### config.mk
export PLATFORM = asap7
export DESIGN_NAME = pipe_ctrl_unit
export DESIGN_NICKNAME = d
export VERILOG_FILES = /design/src/rtl/pipe_ctrl_unit.sv
export SDC_FILE = /design/constraint.sdc
export NUM_CORES = 1
export LEC_CHECK = 0
export BUFFER_PORTS_ARGS = -buffer_cell BUFx2_ASAP7_75t_R
export CAP_MARGIN = 15
export CORE_MARGIN = 1
export CORE_UTILIZATION = 51
export CORNER = BC
export CTS_BUF_LIST = BUFx4_ASAP7_75t_R
export DETAILED_ROUTE_END_ITERATION = 8
export PLACE_DENSITY_LB_ADDON = 0.08
export SLEW_MARGIN = 30
export SYNTH_ARGS = -nofsm -noshare
export SYNTH_HDL_FRONTEND = slang
export SYNTH_SLANG_ARGS = --single-unit
### constraint.sdc
# times in ps, capacitances in fF
create_clock -name clk_i -period 230 [get_ports clk_i]
set_input_delay 23 -clock clk_i [delete_from_list [all_inputs] [get_ports clk_i]]
set_output_delay 23 -clock clk_i [all_outputs]
set_load 1 [all_outputs]
### src/rtl/pipe_ctrl_unit.sv
// pipe_ctrl_unit: ID decode plus EX/MEM/WB control pipeline with load-use and multiply stalls.
// Define CTRL_MUL_EN to enable multiply detection and the MUL_CYCLES busy stall.
module pipe_ctrl_unit #(
  parameter int unsigned ALUOP_W    = 2,
  parameter int unsigned MUL_CYCLES = 3
) (
  input  logic               clk_i,
  input  logic               rst_i,
  input  logic               id_valid_i,
  input  logic [6:0]         opcode_i,
  input  logic [6:0]         funct7_i,
  input  logic [4:0]         rs1_i,
  input  logic [4:0]         rs2_i,
  input  logic [4:0]         rd_i,
  input  logic               flush_i,
  output logic               stall_o,
  output logic               Branch_o,
  output logic [ALUOP_W-1:0] ALUOp_o,
  output logic               ALUSrc_o,
  output logic               ex_mul_o,
  output logic [4:0]         ex_rd_o,
  output logic               MemRead_o,
  output logic               MemWrite_o,
  output logic               RegWrite_o,
  output logic               MemtoReg_o,
  output logic [4:0]         wb_rd_o
);

  typedef enum logic [6:0] {
    OpR     = 7'b0110011,
    OpIAlu  = 7'b0010011,
    OpLoad  = 7'b0000011,
    OpStore = 7'b0100011,
    OpBeq   = 7'b1100011
  } opcodeE;

  typedef struct packed {
    logic               regWrite;
    logic               memtoReg;
    logic               memRead;
    logic               memWrite;
    logic               aluSrc;
    logic [ALUOP_W-1:0] aluOp;
    logic [4:0]         rd;
  } exCtrlT;

  typedef struct packed {
    logic       regWrite;
    logic       memtoReg;
    logic       memRead;
    logic       memWrite;
    logic [4:0] rd;
  } memCtrlT;

  typedef struct packed {
    logic       regWrite;
    logic       memtoReg;
    logic [4:0] rd;
  } wbCtrlT;

  exCtrlT  dec;
  exCtrlT  exQ;
  memCtrlT memQ;
  wbCtrlT  wbQ;
  logic    decBranch;
  logic    useRs1;
  logic    useRs2;
  logic    loadUse;
  logic    mulBusy;
  logic    takeId;

  always_comb begin
    dec       = '0;
    decBranch = 1'b0;
    useRs1    = 1'b0;
    useRs2    = 1'b0;
    if (id_valid_i) begin
      case (opcode_i)
        OpR: begin
          dec.regWrite = 1'b1;
          dec.aluOp    = ALUOP_W'(2'b10);
          dec.rd       = rd_i;
          useRs1       = 1'b1;
          useRs2       = 1'b1;
        end
        OpIAlu: begin
          dec.regWrite = 1'b1;
          dec.aluSrc   = 1'b1;
          dec.aluOp    = ALUOP_W'(2'b11);
          dec.rd       = rd_i;
          useRs1       = 1'b1;
        end
        OpLoad: begin
          dec.regWrite = 1'b1;
          dec.memRead  = 1'b1;
          dec.memtoReg = 1'b1;
          dec.aluSrc   = 1'b1;
          dec.rd       = rd_i;
          useRs1       = 1'b1;
        end
        OpStore: begin
          dec.memWrite = 1'b1;
          dec.aluSrc   = 1'b1;
          dec.rd       = rd_i;
          useRs1       = 1'b1;
          useRs2       = 1'b1;
        end
        OpBeq: begin
          decBranch = 1'b1;
          dec.aluOp = ALUOP_W'(2'b01);
          dec.rd    = rd_i;
          useRs1    = 1'b1;
          useRs2    = 1'b1;
        end
        default: ;
      endcase
    end
  end

  // Load-use is not evaluated while a multiply occupies EX.
  assign loadUse = !mulBusy && exQ.memRead && (exQ.rd != '0) &&
                   ((useRs1 && (rs1_i == exQ.rd)) || (useRs2 && (rs2_i == exQ.rd)));
  assign takeId  = !loadUse && !flush_i;
  assign stall_o = mulBusy || loadUse;
  // Qualified with reset so every output is low while reset is asserted.
  assign Branch_o = rst_i && decBranch && !stall_o;

  always_ff @(posedge clk_i or negedge rst_i) begin
    if (!rst_i) begin
      exQ  <= '0;
      memQ <= '0;
      wbQ  <= '0;
    end else begin
      wbQ <= '{regWrite: memQ.regWrite, memtoReg: memQ.memtoReg, rd: memQ.rd};
      if (mulBusy) begin
        memQ <= '0;
      end else begin
        memQ <= '{regWrite: exQ.regWrite, memtoReg: exQ.memtoReg,
                  memRead: exQ.memRead, memWrite: exQ.memWrite, rd: exQ.rd};
        exQ  <= takeId ? dec : '0;
      end
    end
  end

`ifdef CTRL_MUL_EN
  logic [3:0] busyCnt;
  logic       exMul;
  logic       decMul;

  assign decMul = id_valid_i && (opcode_i == OpR) && (funct7_i == 7'b0000001);

  always_ff @(posedge clk_i or negedge rst_i) begin
    if (!rst_i) begin
      busyCnt <= '0;
      exMul   <= 1'b0;
    end else if (mulBusy) begin
      busyCnt <= busyCnt - 4'd1;
    end else begin
      exMul   <= decMul && takeId;
      busyCnt <= (decMul && takeId) ? 4'(MUL_CYCLES - 1) : '0;
    end
  end

  assign mulBusy  = (busyCnt != '0);
  assign ex_mul_o = exMul;
`else
  logic unusedCfg;
  assign unusedCfg = ^{funct7_i, 4'(MUL_CYCLES)};
  assign mulBusy   = 1'b0;
  assign ex_mul_o  = 1'b0;
`endif

  assign ALUOp_o    = exQ.aluOp;
  assign ALUSrc_o   = exQ.aluSrc;
  assign ex_rd_o    = exQ.rd;
  assign MemRead_o  = memQ.memRead;
  assign MemWrite_o = memQ.memWrite;
  assign RegWrite_o = wbQ.regWrite;
  assign MemtoReg_o = wbQ.memtoReg;
  assign wb_rd_o    = wbQ.rd;

endmodule

==> results of run 1 <==
routing by layer:
layer,GRT usage,share of wire
M2,0.126,0.27
M4,0.0354,0.14
M7,0,0
M5,0.0324,0.066
M3,0.145,0.51
M6,0,0
repair_timing:
action / 4_1_cts / 5_1_grt
endpoints found under the hold margin: 5 / 0
setup buffers: 6 / 2
gates resized for setup: 3 / 1
gates cloned: 0 / 0
hold buffers: 5 / 0
endpoints found under the setup margin: 2 / 2
pin swaps: 4 / 4
cell usage after synthesis, drive strengths merged:
cell type  instances
AND2               1
AND3               3
AND4               5
AND5               9
AO21               4
AO22               1
BUF                9
DFFASRHQN         26
INV               34
NAND2              3
NOR2               2
OA21               1
OR3                2
OR4                2
TIEHI              1
TIELO              1
XNOR2             10
how the worst max path moves through the flow:
stage | start | endpoint | cells past startpoint
after floorplan | ex_rd_o[2] | stall_o | 6
after global placement | ex_rd_o[2] | stall_o | 6
after detailed placement | ex_rd_o[4] | stall_o | 6
after CTS | ex_rd_o[4] | Branch_o | 7
after global routing | ex_rd_o[1] | Branch_o | 7
final | ex_rd_o[4] | Branch_o | 7
kinds of logic (layout without fill, tap and decap cells):
kind of cell           after synthesis  in the layout
AO/OA/AOI/OAI                        6              6
XOR/XNOR                            10             10
AND/OR/NAND/NOR                     27             27
other                                2             27
buffers and inverters               43             95
flip-flops                          26             26
registers in the layout, summed over array words and instances (netlist names), 2 cells and up:
name and cells:
memQ 6, ex_rd_o 5, wb_rd_o 5, exQ 3, ALUOp_o 2
power by group through the flow:
stage               registers [mW]  clock network [mW]  logic (mW)
floorplan                   0.0958                   0      0.0170
global placement            0.0958                   0      0.0336
detailed placement          0.0958                   0      0.0341
CTS                         0.0929              0.0780      0.0363
global route                0.0928              0.0821      0.0388
finish                      0.0928              0.0775      0.0366
cell type report:
class                           count  area, um^2  area share
Clock buffer                        3       0.306      0.0129
Timing Repair Buffer               58        4.39       0.185
Multi-Input combinational cell     43        5.25       0.221
Tap cell                           42        1.22      0.0517
Tie cell                           27        1.18      0.0498
Inverter                           34        1.50      0.0633
Sequential cell                    26        9.86       0.416
worst reg2reg max path, stage delays in order (launching register included):
cell and delay [ps]:
DFFASRHQNx1 55, BUFx3 20, AND5x2 28, NOR2x1 10, BUFx3 15, NAND2x1 7, AO21x2 16, BUFx3 20
AND5x1 32
per-stage QoR:
| step | hold slack [ps] | setup TNS, ps | instance area [um^2] |
|---|---|---|---|
| floorplan | 6.10 | 0 | 18.3 |
| global placement | 30.9 | 0 | 22.1 |
| detailed placement | 31.4 | 0 | 22.1 |
| CTS | 1.77 | -6.14 | 23.5 |
| global route | 1.07 | -17.0 | 23.7 |
| finish | 1.07 | -7.28 | 23.7 |
==> results.cfg, run 1 <==
[power]
ir_drop_uv = 6790
intPower_mw = 0.141
switching_share = 0.317
clkPwrFrac = 0.375
p_per_area_mw_per_mm2 = 8730
finalPower_mw = 0.207
p_seq_frac = 0.449
power_frac_comb = 0.177
p_leak_nw = 11.0
switchingPower_mw = 0.0656

[critical_path]
start_kind = flop
cpMostUsedCell = BUFx3
critical_path.cell_chain = BUFx3 -> AND5x2 -> NOR2x1 -> INVx1 -> AO21x1 -> AND5x1 -> BUFx3
cp_slowest_cell = DFFASRHQNx1
critPathBufInv = 3
crit-reg2reg-launch = ex_rd_o[4]
cp_data_arrival_time_ps = 213
cp_max_fo = 3
r2r_setup_slack_ps = 13
crit_type = flop to output pin
reg2reg_depth = 8
r2r_end = ALUOp_o[1]
crit_family = simple AND/OR/NAND/NOR gates
slowest_delay_ps = 55
required_ps = 207
endpoint_kind = output pin

[grt]
grt_pass1_wl_um = 532
grt.total_usage = 0.0686
grt_pass1_vias = 1267
grt-ovfl-total = 0
grt_max_degree = 27

[run_status]
run_status = complete, but fails checks
violations = setup timing

[clocking]
clock_sinks = 26
htree_num_levels = 1
cts_tree = done
cts-root-buf = BUFx4
path_clk_slew_ps = 19
clk_latency_ps = 39
clock_path_buffers = 2
numCtsBuffers = 3

[route]
drt_first_pass_iters = 2
wl_m3_um = 157
vias_per_cell = 5.21
wl_um = 305
drt_iter0_drc = 38
drc_errors = 0
wirelength_m2_um = 82
vias = 1215
ant_nets = 0
wl_per_cell_um = 1.31
m4_length_um = 44

[sta]
final-hold-violation-count = 0
rsz0062_at_grt = true
finalWorstSetupSlack_ps = -6.18
min_period_ps = 236
period_share = 1.03
final.setup_skew_ps = 1.92
slew_viol_final = 0
timing.fmax_mhz = 4230
worst_pin_slew_ps = 54.4
setup_violations = 2
relSlewSlack = 0.830

[layout]
area_delta_synth_final_pct = 37.6
post-route-util = 0.724
num-nets-final = 226
fin_cells = 233
layout.cells.most_common_list = BUFx2 (47), INVx1 (33), DFFASRHQNx1 (26), TIEHIx1 (26), BUFx3 (11)
diodes = 0
final_common_cell = BUFx2
nFillCells = 169
layout-drive-gt1-share = 0.377

[synthesis]
syn_inst = 114
synth.top_cell.area_share = 0.572
avgSynthCellArea_um2 = 0.151
netlist_area_um2 = 17.2
synth_seq_cells = 26
ys_warn_count = 1
synth_comb_area_leader = simple AND/OR/NAND/NOR gates
synthAdderAreaFrac = 0
synth_xor_area_frac = 0.0990
synth_simple_gate_area_frac = 0.161
synth_cell_types = 21
synth_seq_area_share = 0.572
synth_top_cell_by_area = DFFASRHQNx1
synth_compound_area_frac = 0.0347
synthTopCellsByArea = DFFASRHQNx1 (57%), INVx1 (8.6%), XNOR2x1 (7.1%)

[floorplan]
start_util = 0.526
fp.dieW_um = 7.81
dieHeight_um = 7.81
ios = 53
num_rows = 21
core-area_um2 = 32.8
dieArea_um2 = 61.0

[place]
io_buffer_count = 44
post-place-ws_ps = 30.0
place_congestion = 0.521
dp_cells = 217
dp_hpwl_um = 246

[min_path]
hold_class = input port to async pin

[job]
max_cap_viol_count = 0
Power figures use the tool's default switching activity.
==> run 2: changes to the inputs <==
--- a/config.mk
+++ b/config.mk
@@ -10,7 +10,7 @@
 export CORE_MARGIN = 1
 export CORE_UTILIZATION = 51
 export CORNER = BC
-export CTS_BUF_LIST = BUFx4_ASAP7_75t_R
+export CTS_BUF_LIST = BUFx2_ASAP7_75t_R BUFx4_ASAP7_75t_R BUFx8_ASAP7_75t_R
 export DETAILED_ROUTE_END_ITERATION = 8
 export PLACE_DENSITY_LB_ADDON = 0.08
 export SLEW_MARGIN = 30
==> results.cfg, run 2 (synthesis results as in run 1) <==
[sta]
slew_viol_final = 0
rsz0062_at_grt = true
relSlewSlack = 0.828
finalSetupTns_ps = -3.96
final.setup_skew_ps = 2.97
period_share = 1.02
finalWorstSetupSlack_ps = -3.96
min_period_ps = 234
setup_violations = 1
final-hold-violation-count = 0
timing.fmax_mhz = 4270
worst_pin_slew_ps = 55.0

[floorplan]
num_rows = 21
core-area_um2 = 32.8
ios = 53
dieHeight_um = 7.81
dieArea_um2 = 61.0
start_util = 0.526
fp.dieW_um = 7.81

[route]
drt_iter0_drc = 38
vias_per_cell = 5.16
ant_nets = 0
wl_m3_um = 156
vias = 1198
wl_per_cell_um = 1.30
wl_um = 302
drt_first_pass_iters = 2
wirelength_m2_um = 82
m4_length_um = 45
drc_errors = 0
dr.max_layer_used = M5

[place]
dp_hpwl_um = 246
post-place-ws_ps = 30.0
dpl_cell_area_um2 = 22.1
io_buffer_count = 44
place_congestion = 0.521

[critical_path]
endpoint_kind = output pin
required_ps = 207
start_kind = flop
cp_data_arrival_time_ps = 211
crit-reg2reg-launch = ex_rd_o[2]
r2r_setup_slack_ps = 11
reg2reg_depth = 8
r2r_end = ALUOp_o[1]
cp_max_fo = 3
crit_type = flop to output pin

[clocking]
clock_path_buffers = 2
cts-root-buf = BUFx2
path_clk_slew_ps = 28
cts_tree = done
htree_num_levels = 1
clk_latency_ps = 35
clock_sinks = 26
numCtsBuffers = 3

[layout]
largest_register = memQ
num-nets-final = 225
final_common_cell = BUFx2
fin_area_um2 = 23.5
layout.cells.most_common_list = BUFx2 (50), INVx1 (33), DFFASRHQNx1 (26), TIEHIx1 (26), BUFx3 (10)
area_delta_synth_final_pct = 36.5
layout-drive-gt1-share = 0.374
largest_reg_flops = 6
diodes = 0

[power]
p_per_area_mw_per_mm2 = 8200
ir_drop_uv = 6160
p_leak_nw = 10.7
finalPower_mw = 0.193

[run_status]
run_status = complete, but fails checks
violations = setup timing

[grt]
grt_max_degree = 27
grt_pass1_vias = 1262
grt_pass1_wl_um = 528
grt.total_usage = 0.0681
grt-ovfl-total = 0

[job]
max_cap_viol_count = 0

[min_path]
hold_class = input port to async pin
## run 2: changes by cell type in the layout (fill, tap and decap cells not counted)
cell | before | now
BUFx2 | 47 | 50
BUFx3 | 11 | 10
BUFx4 | 3 | 0
## run 2: cell type report
class,instances,area [um^2]
multi-input cells,43,5.25
repair buffers,57,4.30
inverters,34,1.50
well taps,42,1.22
fillers,173,9.23
tie cells,27,1.18
clock buffers,3,0.219
flip-flops and latches,26,9.86
## run 2: how the worst max path moves through the flow
stage | start | end | slack, ps | depth (start not counted)
2_1_floorplan | ex_rd_o[2] | stall_o | 44 | 6
3_3_place_gp | ex_rd_o[2] | stall_o | 30 | 6
3_5_place_dp | ex_rd_o[4] | stall_o | 30 | 6
4_1_cts | ex_rd_o[4] | Branch_o | -4 | 7
5_1_grt | ex_rd_o[2] | Branch_o | -10 | 7
6_report | ex_rd_o[2] | Branch_o | -4 | 7
## run 2: power breakdown
part / internal [mW] / switching (mW) / total (mW)
clock network: 0.0180 / 0.0458 / 0.0637
logic: 0.0171 / 0.0194 / 0.0365
registers: 0.0922 / 0.000361 / 0.0926
## run 2: timing repair
action                     4_1_cts  5_1_grt
setup buffers                    6        1
hold endpoints to repair         5        0
pin swaps                        4        3
resized for setup                2        2
hold buffers                     5        0
setup endpoints to repair        2        2
## run 2: critical path: stages, from the launching register on
cell and delay (ps):
DFFASRHQNx1 57, BUFx3 20, AND5x2 28, NOR2x1 10, INVx1 8, AO21x1 11, AND5x1 28, BUFx3 14
## run 2: through the flow
stage          utilization  hold slack [ps]  std cells
6_report             0.718             2.05        232
5_1_grt              0.718             1.46        232
4_1_cts              0.715             2.97        231
3_5_place_dp         0.675             31.4        217
3_3_place_gp         0.675             30.9        217
2_1_floorplan            -             6.10        139
## run 2: layer usage
metal	track usage	up-vias
M4	0.0354	19
M7	0	-
M2	0.123	631
M3	0.146	84
M5	0.0310	0
M1	-	464
M6	0	0
==> run 3: changes to the inputs <==
--- a/config.mk
+++ b/config.mk
@@ -8,7 +8,7 @@
 export BUFFER_PORTS_ARGS = -buffer_cell BUFx2_ASAP7_75t_R
 export CAP_MARGIN = 15
 export CORE_MARGIN = 1
-export CORE_UTILIZATION = 51
+export CORE_UTILIZATION = 30
 export CORNER = BC
 export CTS_BUF_LIST = BUFx2_ASAP7_75t_R BUFx4_ASAP7_75t_R BUFx8_ASAP7_75t_R
 export DETAILED_ROUTE_END_ITERATION = 8
==> results.cfg, run 3 (synthesis results as in run 1) <==
[critical_path]
start_kind = flop
critical_path.cell_chain = XNOR2x1 -> OR4x1 -> OR3x1 -> AO21x1 -> AND5x1 -> BUFx3
crit-reg2reg-launch = ex_rd_o[2]
cp_slowest_cell = DFFASRHQNx1
r2r_end = ALUOp_o[1]
endpoint_kind = output pin
cp_max_fo = 4
slowest_delay_ps = 60
r2r_setup_slack_ps = 34
required_ps = 207
crit_type = flop to output pin
critPathBufInv = 1
crit_family = simple AND/OR/NAND/NOR gates
reg2reg_depth = 6
cp_data_arrival_time_ps = 213

[clocking]
clock_path_buffers = 2
clk_latency_ps = 36
numCtsBuffers = 3
cts_tree = done
path_clk_slew_ps = 30
cts-root-buf = BUFx2
htree_num_levels = 1
clock_sinks = 26

[sta]
final-hold-violation-count = 0
min_period_ps = 236
finalWorstSetupSlack_ps = -5.65
rsz0062_at_grt = true
worst_pin_slew_ps = 55.7
setup_violations = 1
period_share = 1.02
relSlewSlack = 0.826
final.setup_skew_ps = 2.69
slew_viol_final = 0
hold_ws_ps = 3.20
timing.fmax_mhz = 4240

[place]
place_congestion = 0.498
dp_hpwl_um = 247
io_buffer_count = 44
dp_cells = 229
post-place-ws_ps = 27.7
dpl_cell_area_um2 = 22.5

[layout]
largest_register = memQ
largest_reg_flops = 6
fin_cells = 242
fin_area_um2 = 23.6
final_common_cell = BUFx2
multiInputGateArea_um2 = 5.07
num-nets-final = 222
layout.cells.most_common_list = BUFx2 (51), INVx1 (34), DFFASRHQNx1 (26), TIEHIx1 (26), AND5x1 (9)
area_delta_synth_final_pct = 36.9
layout-drive-gt1-share = 0.356
seqCellArea_um2 = 9.86
diodes = 0
nFillCells = 298

[job]
max_cap_viol_count = 0

[route]
wl_um = 299
wl_per_cell_um = 1.24
vias_per_cell = 4.74
drt_iter0_drc = 30
m4_length_um = 35
wirelength_m2_um = 102
drt_first_pass_iters = 2
ant_nets = 0
vias = 1146
wl_m3_um = 139
drc_errors = 0

[min_path]
min-delay-start = opcode_i[4]
min_to = ALUOp_o[1]
hold_depth = 2
hold_class = input port to flop

[power]
p_leak_nw = 10.2
switchingPower_mw = 0.0684
power_frac_comb = 0.169
finalPower_mw = 0.215
ir_drop_uv = 3120
p_per_area_mw_per_mm2 = 9130
switching_share = 0.318
clkPwrFrac = 0.400
p_seq_frac = 0.430
intPower_mw = 0.147

[floorplan]
dieHeight_um = 9.58
num_rows = 27
start_util = 0.315
core-area_um2 = 54.7
ios = 53
fp.dieW_um = 9.58
dieArea_um2 = 91.8

[run_status]
violations = setup timing
run_status = complete, but fails checks

[grt]
grt.total_usage = 0.0439
grt_pass1_wl_um = 506
grt_pass1_vias = 1177
grt_max_degree = 27
grt-ovfl-total = 0
## run 3: changes by cell type in the layout (fill, tap and decap cells not counted)
cell    before  now
INVx2        1    0
BUFx2       50   51
BUFx3       10    6
AND5x2       1    0
AND5x1       8    9
BUFx8        0    1
INVx1       33   34
## run 3: what timing repair did
| item | 4_1_cts | 5_1_grt |
|---|---|---|
| setup endpoints to repair | 2 | 2 |
| hold buffers | 6 | 0 |
| cloned | 0 | 0 |
| gates resized for setup | 2 | 0 |
| setup buffers | 1 | 2 |
| pin swaps | 9 | 4 |
| endpoints found under the hold margin | 10 | 0 |
## run 3: power groups by stage
stage	sequential (mW)	clock, mW	combinational [mW]
2_1_floorplan	0.0958	0	0.0170
3_3_place_gp	0.0958	0	0.0339
3_5_place_dp	0.0958	0	0.0343
4_1_cts	0.0926	0.0886	0.0366
5_1_grt	0.0927	0.0927	0.0386
6_report	0.0926	0.0862	0.0365
## run 3: worst reg2reg max path: stages (launching register included)
cell         delay, ps
DFFASRHQNx1         60
AND5x1              36
NOR2x1              12
NAND2x1              9
AO21x2              15
BUFx3               19
AND5x1              32
## run 3: how the worst max path moves through the flow
stage	cells past startpoint	slack [ps]	start	to
global placement	6	29	ex_rd_o[2]	stall_o
finish	6	-6	ex_rd_o[4]	Branch_o
floorplan	6	44	ex_rd_o[2]	stall_o
global route	6	-13	ex_rd_o[4]	Branch_o
detailed placement	6	28	ex_rd_o[2]	stall_o
CTS	6	-8	ex_rd_o[2]	Branch_o
## run 3: cell type report
class,instances,share of cell area
Inverter,34,0.0630
Timing Repair Buffer,54,0.171
Multi-Input combinational cell,43,0.215
Tap cell,54,0.0667
Clock buffer,4,0.0167
Sequential cell,26,0.418
Tie cell,27,0.0501
## run 3: routing by layer
metal | vias up | part of all wire | global-route usage
M3 | 71 | 0.46 | 0.0839
M7 | - | 0 | 0
M6 | 2 | 0 | 0
M5 | 2 | 0.074 | 0.0243
M2 | 590 | 0.34 | 0.0849
M4 | 23 | 0.12 | 0.0242
M1 | 458 | - | -
## run 3: metrics by stage
step / TNS, ps / utilization
2_1_floorplan: 0 / -
3_3_place_gp: 0 / 0.411
3_5_place_dp: 0 / 0.411
4_1_cts: -10.2 / 0.428
5_1_grt: -18.2 / 0.431
6_report: -5.65 / 0.431
